`src/rtl/shared_resource_rr_n.sv`:
```
// N-channel round-robin front end for the shared combinational resource.
// Per-channel FIFO with empty bypass, registered output slot, and occupancy.

module shared_resource #(
    parameter int unsigned DATA_W = 32
) (
    input  logic [DATA_W-1:0] operand,
    output logic [DATA_W-1:0] result
);
    assign result = operand * DATA_W'(3) + DATA_W'(1);
endmodule

module shared_resource_rr_n #(
    parameter int unsigned NUM_CH = 4,
    parameter int unsigned DATA_W = 32,
    parameter int unsigned DEPTH  = 4,
    parameter int unsigned CNT_W  = $clog2(DEPTH + 1)
) (
    input  logic                     clk,
    input  logic                     reset,
    input  logic [NUM_CH*DATA_W-1:0] in_data,
    input  logic [NUM_CH-1:0]        in_valid,
    input  logic [NUM_CH-1:0]        in_flush,
    input  logic [NUM_CH-1:0]        in_stall,
    output logic [NUM_CH-1:0]        out_stall,
    output logic [NUM_CH-1:0]        out_valid,
    output logic [NUM_CH*DATA_W-1:0] out_data,
    output logic [NUM_CH-1:0]        out_flush,
    output logic [NUM_CH*CNT_W-1:0]  occupancy
);
    localparam int unsigned PTR_W = $clog2(DEPTH);
    localparam int unsigned CH_W  = $clog2(NUM_CH);

    logic [DATA_W-1:0] mem    [NUM_CH][DEPTH];
    logic [PTR_W-1:0]  wr_ptr [NUM_CH];
    logic [PTR_W-1:0]  rd_ptr [NUM_CH];
    logic [CNT_W-1:0]  count  [NUM_CH];
    logic [DATA_W-1:0] operand [NUM_CH];

    logic [NUM_CH-1:0] empty, full, slot_free, req, grant, deq, enq;
    logic [CH_W-1:0]   rr, gnt_idx;
    logic              gnt_any;
    logic [DATA_W-1:0] res_in, res_out;

    // Per-channel status, request and operand selection (head or bypass)
    always_comb begin
        empty     = '0;
        full      = '0;
        slot_free = '0;
        req       = '0;
        for (int i = 0; i < NUM_CH; i++) begin
            empty[i]     = (count[i] == '0);
            full[i]      = (count[i] == CNT_W'(DEPTH));
            slot_free[i] = !out_valid[i] || !in_stall[i];
            req[i]       = (in_valid[i] || !empty[i]) && slot_free[i] && !in_flush[i];
            operand[i]   = empty[i] ? in_data[i*DATA_W +: DATA_W] : mem[i][rd_ptr[i]];
        end
    end

    // Round-robin scan starting at rr; first requester wins
    always_comb begin
        int unsigned idx;
        grant   = '0;
        gnt_idx = '0;
        gnt_any = 1'b0;
        idx     = 0;
        for (int unsigned k = 0; k < NUM_CH; k++) begin
            idx = (32'(rr) + k) % NUM_CH;
            if (!gnt_any && req[idx]) begin
                grant[idx] = 1'b1;
                gnt_idx    = CH_W'(idx);
                gnt_any    = 1'b1;
            end
        end
    end

    always_comb begin
        deq = '0;
        enq = '0;
        for (int i = 0; i < NUM_CH; i++) begin
            deq[i] = grant[i] && !empty[i];
            enq[i] = in_valid[i] && !full[i] && !in_flush[i] && !(grant[i] && empty[i]);
        end
        res_in = operand[gnt_idx];
    end

    shared_resource #(.DATA_W(DATA_W)) u_resource (
        .operand (res_in),
        .result  (res_out)
    );

    always_ff @(posedge clk or negedge reset) begin
        if (!reset) begin
            rr <= '0;
        end else if (gnt_any) begin
            rr <= (gnt_idx == CH_W'(NUM_CH - 1)) ? '0 : gnt_idx + CH_W'(1);
        end
    end

    // FIFO pointers/counts and the registered output slot
    always_ff @(posedge clk or negedge reset) begin
        if (!reset) begin
            for (int i = 0; i < NUM_CH; i++) begin
                wr_ptr[i] <= '0;
                rd_ptr[i] <= '0;
                count[i]  <= '0;
            end
            out_valid <= '0;
            out_flush <= '0;
            out_data  <= '0;
        end else begin
            out_flush <= in_flush;
            for (int i = 0; i < NUM_CH; i++) begin
                if (in_flush[i]) begin
                    wr_ptr[i]    <= '0;
                    rd_ptr[i]    <= '0;
                    count[i]     <= '0;
                    out_valid[i] <= 1'b0;
                end else begin
                    if (enq[i]) wr_ptr[i] <= wr_ptr[i] + PTR_W'(1);
                    if (deq[i]) rd_ptr[i] <= rd_ptr[i] + PTR_W'(1);
                    count[i] <= count[i] + CNT_W'(enq[i]) - CNT_W'(deq[i]);
                    if (grant[i]) begin
                        out_valid[i]                  <= 1'b1;
                        out_data[i*DATA_W +: DATA_W]  <= res_out;
                    end else begin
                        out_valid[i] <= out_valid[i] && in_stall[i];
                    end
                end
            end
        end
    end

    // Storage needs no reset; validity is tracked by count
    always_ff @(posedge clk) begin
        for (int i = 0; i < NUM_CH; i++) begin
            if (enq[i]) mem[i][wr_ptr[i]] <= in_data[i*DATA_W +: DATA_W];
        end
    end

    always_comb begin
        occupancy = '0;
        for (int i = 0; i < NUM_CH; i++) begin
            occupancy[i*CNT_W +: CNT_W] = count[i];
        end
    end

    assign out_stall = full;

endmodule

```
`config.mk`:
```
export PLATFORM = asap7
export DESIGN_NAME = shared_resource_rr_n
export DESIGN_NICKNAME = d
export VERILOG_FILES = /design/src/rtl/shared_resource_rr_n.sv
export SDC_FILE = /design/constraint.sdc
export NUM_CORES = 1
export LEC_CHECK = 0
export BUFFER_PORTS_ARGS = -buffer_cell BUFx2_ASAP7_75t_R
export CORE_MARGIN = 1.5
export CORE_UTILIZATION = 55
export CORNER = TC
export DETAILED_ROUTE_END_ITERATION = 8
export HOLD_SLACK_MARGIN = 6.0
export PLACE_DENSITY = 0.78
export SYNTH_ARGS = -nofsm -noshare
export SYNTH_HDL_FRONTEND = slang
export SYNTH_SLANG_ARGS = --single-unit
```
`constraint.sdc`:
```
# times in ps, capacitances in fF
create_clock -name clk -period 690 [get_ports clk]
set_clock_uncertainty 20 [all_clocks]
set_input_delay 69 -clock clk [delete_from_list [all_inputs] [get_ports clk]]
set_output_delay 69 -clock clk [all_outputs]
set_load 1 [all_outputs]
```
==> results of run 1 <==
## layer usage
layer | track usage [%] | vias up | wire [um]
M3 | 26.6 | 3202 | 6730
M5 | 2.32 | 4 | 358
M7 | 0 | - | 0
M4 | 3.92 | 291 | 2000
M6 | 0 | 0 | 4
M2 | 31.8 | 23300 | 4920
M1 | - | 16600 | -
## area by class of cell
class | count | area [sq um] | share of cell area [%]
Clock buffer | 58 | 14.5 | 2.28
Clock inverter | 9 | 1.24 | 0.194
Inverter | 448 | 19.6 | 3.08
Multi-Input combinational cell | 2987 | 300 | 47.1
Sequential cell | 678 | 212 | 33.3
Tap cell | 293 | 8.54 | 1.34
Tie cell | 166 | 7.26 | 1.14
Timing Repair Buffer | 910 | 73.7 | 11.6
## state kept, by name, summed over array words and instances (netlist names)
register / cells
rr: 2
out_flush: 4
occupancy: 12
mem: 512
out_valid: 4
out_data: 128
wr_ptr: 8
rd_ptr: 8
## placed cells by master (no fill, tap or decap), drive strengths merged, types with 88 or more instances in the layout
| master | count |
|---|---|
| BUF | 968 |
| AO21 | 708 |
| NOR2 | 535 |
| DFFHQN | 512 |
| INV | 455 |
| NAND2 | 399 |
| OA211 | 293 |
| OA21 | 189 |
| DFFASRHQN | 166 |
| TIEHI | 166 |
| OR3 | 138 |
| AND2 | 89 |
| AND3 | 88 |
## synth_stat cells (all sizes together)
master,number
OR2,23
NAND3,17
AO22,25
OR3,138
OR4,57
AND3,88
AOI21,58
OA222,3
AND4,43
AND5,12
NAND2,399
AO221,29
AOI221,16
AOI22,18
AO21,708
AOI211,7
DFFASRHQN,166
AO211,12
OA211,293
NOR3,8
OR5,27
OA221,1
INV,448
XNOR2,66
FA,5
OA21,189
OA31,30
OAI22,3
AND2,89
TIEHI,1
OAI21,64
DFFHQN,512
AO222,4
AO32,20
BUF,354
NOR2,535
## worst reg2reg max path, stage by stage (launching register included)
cell and delay (ps):
DFFASRHQNx1 68, AND3x2 47, AOI221x1 29, BUFx3 29, BUFx3 24, AOI22x1 19, AND4x1 46, BUFx6f 34
OR3x1 34, AOI21x1 14, OR4x1 55, BUFx3 36, AO22x1 30, AO21x1 28, AO32x1 46, AND3x2 33
OR4x1 40, OA211x2 38
## kinds of logic (layout without fill, tap and decap cells)
group | after synthesis | count (layout) | synth area share, %
compound gates | 1480 | 1480 | 28.2
simple gates | 1436 | 1436 | 23.4
buf+inv | 802 | 1425 | 8.36
flops | 678 | 678 | 38.0
xor+xnor | 66 | 66 | 1.89
fa+ha+maj | 5 | 5 | 0.183
other cells | 1 | 166 | 0.00782
## what timing repair did
item / 4_1_cts / 5_1_grt
pin swaps: 2 / 8
setup endpoints to repair: 4 / 71
hold buffers: 355 / 6
setup buffers: 1 / 11
hold endpoints to repair: 586 / 9
## metrics by stage
step / instance area, sq um / utilization [%] / setup TNS, ps
finish: 638 / 63.4 / 0
global route: 638 / 63.4 / -15.4
CTS: 636 / 63.2 / 0
detailed placement: 594 / 59.0 / -77.4
global placement: 594 / 59.0 / -42.6
floorplan: 567 / - / -112
## worst max path at each step
stage | end | slack, ps | cells after the start
after CTS | out_data[93] | 4 | 18
after floorplan | out_data[25] | -16 | 19
after global placement | out_data[57] | -10 | 18
after global routing | out_data[91] | -2 | 17
after detailed placement | out_data[57] | -12 | 18
final | out_data[91] | 11 | 17
==> impl_results.md, run 1 <==
* Vias/cell at 7.82
* Global route overflow at 0
* Max cap viols at 0
* CTS buffer count at 37
* Crit-path slowest cell: DFFASRHQNx1
* Yosys reg bits at 678
* Arr. time, crit path at 749 ps
* Gr usage total at between 10% and 20%
* Total number of vias at around 43000
* Crit path cell chain: AND3x2 > AOI221x1 > BUFx3 > BUFx3 > AOI22x1 > AND4x1 > BUFx6f > OR3x1 > AOI21x1 > OR4x1 > BUFx3 > AO22x1 > AO21x1 > AO32x1 > AND3x2 > OR4x1 > OA211x2
* Sequential fraction of the synthesis area at between 30 and 40%
* Clk sink count at 678
* H-tree Lvls at 2
* Worst R2R Start: occupancy[3]
* First-pass GRT wire length at around 21000 um
* Final setup violation count at 0
* CP peak stage delay at approximately 68 ps
* # IOs at just under 300
* Final period util at 98.4%
* Vias in the first global route at 37200
* Clock latency at the later pin of the worst-skew pair at 101 ps
* Critical Path End Type: flop
* Share of post-route cells with drive strength above 1 at 32.5%
* ANT nets after route at 0
* R2r worst-path depth at 17
* Area of the core at around 1000 sq um
* Unrepaired setup endpoints after global routing: yes
* Post-synthesis instance area at between 500 and 600 sq um
* Average wire per standard cell at 2.53 um
* Port Buffers at 293
* Dominant cells by area after synthesis: DFFHQNx1 27%, DFFASRHQNx1 11%, AO21x1 11%, NOR2x1 8.4%, NAND2x1 6.2%
* Layout Cells excl Fill at 5549
* CP most frequent cell: BUFx3
* Die Ht at 34.9 um
* Drt total wl at 14000 um
* Mapped Cells at 4468
* Post-synth top area cell: DFFHQNx1
* Fin. Hold Viols at 0
* CTS tree: done
* Post-synth cell types at a little under 50
* Clock period minus worst slack at around 680 ps
* Worst Max-Slew Pin Slew at 278 ps
* CP Max Fanout at 23
* Fillers at 5050
* Reg-to-Reg End: out_data[91]
* CP Buf/Inv Count at 4
* Area Overhead vs Synth at 14.0%
* Worst-path clk slew at 19 ps
* Hold Path Stages at 4
* Worst Hold Class: in -> reg
* Worst Hold Slack at 10.8 ps
* Die span in x at 34.9 um
* Avg Inst Size Synth at 0.125 sq um
* Dpl ws at -12.0 ps
* DRC at 0
* Setup ws final at 10.8 ps
* Synth warn at 1
* Cell Rows at 117
* Kind of critical path: reg -> reg
* Root buffer cell: BUFx8
* Gpl congestion at 0.639
* Initial DRC count at roughly 1300
* Layout Nets at 5375
* First-pass iteration count of the detailed router at 6
* Worst Path Required at 759 ps
* Antenna Cells at 0
* DP Cell Count at 5109
* CP top delay family: simple AND/OR/NAND/NOR gates
* R2r setup slk at 11 ps
* Slew Limit Fails at 0
* Share of the synthesized area in the top cell type at a little over a quarter
* Maximum clock path buffer count at 3
* Worst setup startpoint: occupancy[3]
* Max_slew headroom at between 10% and 20%
* Hold Path End: mem[3][57]
* Fmax at 1470 MHz
* Status: completed
* Startpoint class of the critical path: flop
* Largest net degree at the start of global routing at 132
* DP Wirelength at 9860 um
* Worst hold path startpoint: in_data[121]
* Initial core utilization at 55.6%
* Die ar. at 1220 sq um
Power of run 1 is not shown: default switching activity piles up to over one toggle a cycle in this logic, so the estimate is an artifact.
==> run 2: changes to the inputs <==
--- a/config.mk
+++ b/config.mk
@@ -11,7 +11,7 @@
 export CORNER = TC
 export DETAILED_ROUTE_END_ITERATION = 8
 export HOLD_SLACK_MARGIN = 6.0
-export PLACE_DENSITY = 0.78
+export PLACE_DENSITY = 0.89
 export SYNTH_ARGS = -nofsm -noshare
 export SYNTH_HDL_FRONTEND = slang
 export SYNTH_SLANG_ARGS = --single-unit
==> run 2 against run 1 <==
Net effect:
- register-to-register slack worse by 3 ps
- critical path depth is 2 lower
- die area stayed put
- fmax is 0.39% lower
- non-clock buffer count is 49 lower
- sequential share of layout area is 0.15 points higher
- core utilization is 0.29 points lower
- first-iteration DRC count is 25% higher
- worst hold slack worse by 1.8 ps
- via count is 1.8% higher
- critical endpoint unchanged
- highest routed layer unchanged
==> impl_results.md, run 2 (same netlist as run 1, synthesis figures left out) <==
* Status: completed
* Gr usage total at 13.3%
* CP most frequent cell: OR4x1
* Crit path cell chain: AND3x1 > AOI221x1 > BUFx3 > AOI22x1 > AND4x1 > BUFx3 > OR3x1 > AOI21x1 > OR4x1 > OR4x1 > AO21x2 > AO32x1 > AND3x2 > OR4x1 > OA211x2
* Crit-path slowest cell: DFFASRHQNx1
* Fillers at 4505
* Layout Nets at 5326
* Most frequent cells in the layout: 703 x AO21x1, 589 x BUFx2, 535 x NOR2x1
* Slew Limit Fails at 0
* Largest net degree at the start of global routing at 132
* DR WL M3 at 6770 um
* Final period util at between 90% and 100%
* Worst Hold Class: in -> reg
* CTS tree: done
* Area of the core at 1010 sq um
* First-pass iteration count of the detailed router at 4
* Worst-path clk slew at approximately 24 ps
* DP Wirelength at 10100 um
* Die Ht at between 30 and 40 um
* CP peak stage delay at 67 ps
* Area Overhead vs Synth at 13.5%
* First-pass GRT wire length at 21100 um
* Global route overflow at 0
* Fmax at 1470 MHz
* Startpoint class of the critical path: flop
* Initial DRC count at between 1500 and 2000
* Arr. time, crit path at 751 ps
* Setup TNS at 0 ps
* CTS buffer count at 37
* Vias/cell at 8.03
* Maximum clock path buffer count at 3
* Vias in the first global route at 38200
* Clock latency at the later pin of the worst-skew pair at ~100 ps
* Fin. Hold Viols at 0
* Final Util at approximately 63%
* CP Max Fanout at 18
* Antenna Cells at 0
* Die ar. at roughly 1200 sq um
* DRC at 0
* H-tree Lvls at 2
* Critical Path End Type: flop
* Kind of critical path: reg -> reg
* Final setup violation count at 0
* Initial core utilization at between 50 and 60%
* Worst Max-Slew Pin Slew at 299 ps
* Average wire per standard cell at 2.57 um
* # IOs at slightly below 300
* M4 wire len at 2390 um
* Clock period minus worst slack at 682 ps
* ANT nets after route at 0
* Die span in x at between 30 and 40 um
* R2r setup slk at about 8 ps
* Commonest non-fill, non-tap cell in the layout: AO21x1
* Port Buffers at between 200 and 300
* Clk sink count at 678
* Largest register FFs at 512
* Cell Rows at 117
* Root buffer cell: BUFx8
* Gpl congestion at around 0.66
* Total number of vias at 44200
* Max cap viols at 0
* CP top delay family: simple AND/OR/NAND/NOR gates
* Share of post-route cells with drive strength above 1 at 31.9%
* CP Buf/Inv Count at 2
* Max_slew headroom at under 10%
* Unrepaired setup endpoints after global routing: yes
* WL M2 at 4450 um
* Worst Path Required at approximately 760 ps
* Drt total wl at 14200 um
run 2: repair_timing:
action	in CTS	in global routing
setup buffers	0	14
setup endpoints to repair	1	75
gates resized for setup	0	3
pin swaps	1	7
hold endpoints to repair	595	0
hold buffers	290	0
run 2: metrics by stage:
stage                     std cells  setup WS (ps)  hold WS, ps  instance area (sq um)
after floorplan                4633          -15.9         27.8                    567
after global placement         5129          -3.29         50.0                    597
after detailed placement       5129          -11.5         50.2                    597
after CTS                      5487          0.535         6.05                    633
after global routing           5501          -3.94         7.00                    635
final                          5501           8.11         9.01                    635
run 2: final timing paths:
| check | cells after the start | endpoint | start |
|---|---|---|---|
| worst max-delay path | 15 | out_data[91] | occupancy[3] |
| worst min-delay path | 4 | mem[3][114] | in_data[114] |
| worst max register to register | 15 | out_data[91] | occupancy[3] |
| worst min register to register | 2 | out_data[33] | out_data[33] |
| max in group asynchronous | 5 | wr_ptr[3] | reset |
| min in group asynchronous | 5 | out_data[86] | reset |
run 2: worst reg2reg max path, stage delays in order, from the launching register on:
cell and delay (ps):
DFFASRHQNx1 67, AND3x1 47, AOI221x1 43, BUFx3 38, AOI22x1 16, AND4x1 40, BUFx3 39, OR3x1 36
AOI21x1 14, OR4x1 66, OR4x1 58, AO21x2 35, AO32x1 41, AND3x2 32, OR4x1 41, OA211x2 38
run 2: layout make-up:
cell class / instances / area, sq um / area share (%)
Clock buffer: 55 / 13.6 / 2.14
Clock inverter: 13 / 1.76 / 0.278
Inverter: 448 / 19.6 / 3.09
Multi-Input combinational cell: 2987 / 300 / 47.3
Sequential cell: 678 / 212 / 33.4
Tap cell: 293 / 8.54 / 1.35
Tie cell: 166 / 7.26 / 1.14
Timing Repair Buffer: 861 / 71.2 / 11.2
run 2: per-layer routing:
layer,track usage (%),share of wire [%]
M2,30.8,31
M4,4.30,17
M6,0,0.035
M7,0,0
M3,26.7,48
M5,3.23,3.9
Power of run 2 is left out for the same reason.
==> run 3: changes to the inputs <==
--- a/config.mk
+++ b/config.mk
@@ -10,6 +10,7 @@
 export CORE_UTILIZATION = 55
 export CORNER = TC
 export DETAILED_ROUTE_END_ITERATION = 8
+export GPL_TIMING_DRIVEN = 0
 export HOLD_SLACK_MARGIN = 6.0
 export PLACE_DENSITY = 0.89
 export SYNTH_ARGS = -nofsm -noshare
==> run 3 against run 2 <==
Net effect:
- the flow now finishes with violations (setup timing)
- cell count is 3.1% higher
- fmax is 4.5% lower
- critical path depth is 5 higher
- clock-buffer cell count is 3 higher
- highest routed layer is now M7
==> impl_results.md, run 3 (same netlist as run 1, synthesis figures left out) <==
* Layout Nets at 5496
* Worst Hold Slack at 7.86 ps
* Worst Path Required at 747 ps
* Unrepaired setup endpoints after global routing: yes
* DRC at 0
* Clock period minus worst slack at just over 700 ps
* Fillers at ~4700
* Gpl congestion at between 0.6 and 0.7
* Final Util at 64.2%
* Initial core utilization at a little under three fifths
* Clk sink count at 678
* # IOs at 294
* Final Cell Area at 647 sq um
* Fin. Hold Viols at 0
* H-tree Lvls at 2
* M4 wire len at a little over 3000 um
* WL M2 at 4700 um
* Maximum clock path buffer count at 3
* Die ar. at ~1200 sq um
* Drt total wl at 16100 um
* Worst Max-Slew Pin Slew at between 200 and 250 ps
* Largest net degree at the start of global routing at 63
* Initial DRC count at 1193
* Max_slew headroom at 32.7%
* CP peak stage delay at around 62 ps
* Worst setup startpoint: occupancy[0]
* Clock latency at the later pin of the worst-skew pair at roughly 100 ps
* CTS tree: done
* Status: finished, violations left
* First-pass GRT wire length at 23500 um
* Gr usage total at 15.2%
* Kind of critical path: reg -> reg
* Slew Limit Fails at 0
* Antenna Cells at 0
* Critical Path End Type: flop
* CTS buffer count at 38
* R2r worst-path depth at 20
* Average wire per standard cell at 2.84 um
* Final setup violation count at 42
* Fmax at 1400 MHz
* Failing checks: setup timing
* Die Ht at 34.9 um
* Largest register FFs at 512
* CP Max Fanout at 10
* Most frequent cells in the layout: 891 x BUFx2, 705 x AO21x1, 533 x NOR2x1
* CP most frequent cell: AOI221x1
* First-pass iteration count of the detailed router at 5
* Worst-path clk slew at about 21 ps
* Reg-to-Reg End: out_data[57]
* Placed cell area at 597 sq um
* Total number of vias at 46800
* DP Cell Count at roughly 5200
* Cell Rows at 117
* Root buffer cell: BUFx8
* Vias in the first global route at 40600
* R2r setup slk at -24 ps
* ANT nets after route at 0
* Critical path destination: out_data[57]
* Global route overflow at 0
* Crit path cell chain: AND3x1 > BUFx6f > AOI221x1 > BUFx3 > AO21x1 > NAND2x1 > AOI221x1 > BUFx3 > AND2x4 > OA211x2 > AOI221x1 > INVx2 > FAx1 > INVx2 > OA211x2 > OR5x1 > AND5x1 > OA21x2 > NOR3x2 > OA31x2
* DP Wirelength at 11600 um
* Commonest non-fill, non-tap cell in the layout: BUFx2
* Port Buffers at 293
* Area of the core at 1010 sq um
* Setup ws final at -23.7 ps
* Vias/cell at 8.25
* Final period util at 103%
* DR WL M3 at around 7600 um
* Die span in x at 34.9 um
* Share of post-route cells with drive strength above 1 at 34.2%
* Crit-path slowest cell: DFFASRHQNx1
* Startpoint class of the critical path: flop
* Layout Cells excl Fill at between 5000 and 6000
* DR top layer: M7
* Area Overhead vs Synth at 15.6%
* Arr. time, crit path at 770 ps
* Worst R2R Start: occupancy[0]
* Max cap viols at 0
* Worst Hold Class: in -> reg
-- run 3: critical path: cells and delay by family (launching register included) --
| family | cells | cell delay [ps] |
|---|---|---|
| buffers and inverters | 5 | 126 |
| and+or+nand+nor | 6 | 183 |
| DFF | 1 | 62 |
| adders and majority gates | 1 | 42 |
| AOI/OAI and AO/OA | 8 | 245 |
-- run 3: layer usage --
layer	GRT usage (%)	up-vias
M2	33.6	24500
M4	5.75	580
M7	0.0999	-
M3	30.3	4874
M5	4.57	44
M6	0	2
M1	-	16800
-- run 3: layout make-up --
type | count | area [sq um] | area share, %
multi-input cells | 2987 | 301 | 46.5
flip-flops and latches | 678 | 212 | 32.8
repair buffers | 676 | 51.3 | 7.94
plain buffers | 354 | 29.7 | 4.59
inverters | 448 | 19.6 | 3.04
clock buffers | 58 | 15.0 | 2.31
well taps | 293 | 8.54 | 1.32
tie cells | 166 | 7.26 | 1.12
clock inverters | 12 | 2.01 | 0.311
-- run 3: what timing repair did --
action / 4_1_cts / 5_1_grt
gates resized for setup: 32 / 65
endpoints found under the hold margin: 571 / 2
gates cloned: 1 / 1
pin swaps: 21 / 46
setup buffers: 37 / 30
setup endpoints to repair: 220 / 90
hold buffers: 311 / 1
-- run 3: how the worst min path moves through the flow --
stage / startpoint / end / slack, ps / cells after the start
finish: in_data[62] / mem[1][30] / 8 / 4
global route: in_data[50] / mem[1][18] / 6 / 4
CTS: in_data[19] / mem[0][19] / 6 / 4
detailed placement: out_data[106] / out_data[106] / 50 / 2
global placement: mem[2][89] / mem[2][89] / 51 / 2
floorplan: reset / occupancy[0] / 28 / 0
-- run 3: metrics by stage --
stage,setup WS (ps),setup TNS [ps]
floorplan,-15.9,-112
global placement,-142,-11977
detailed placement,-145,-12661
CTS,-22.2,-145
global route,-36.2,-982
finish,-23.7,-489
Power of run 3 is left out for the same reason.
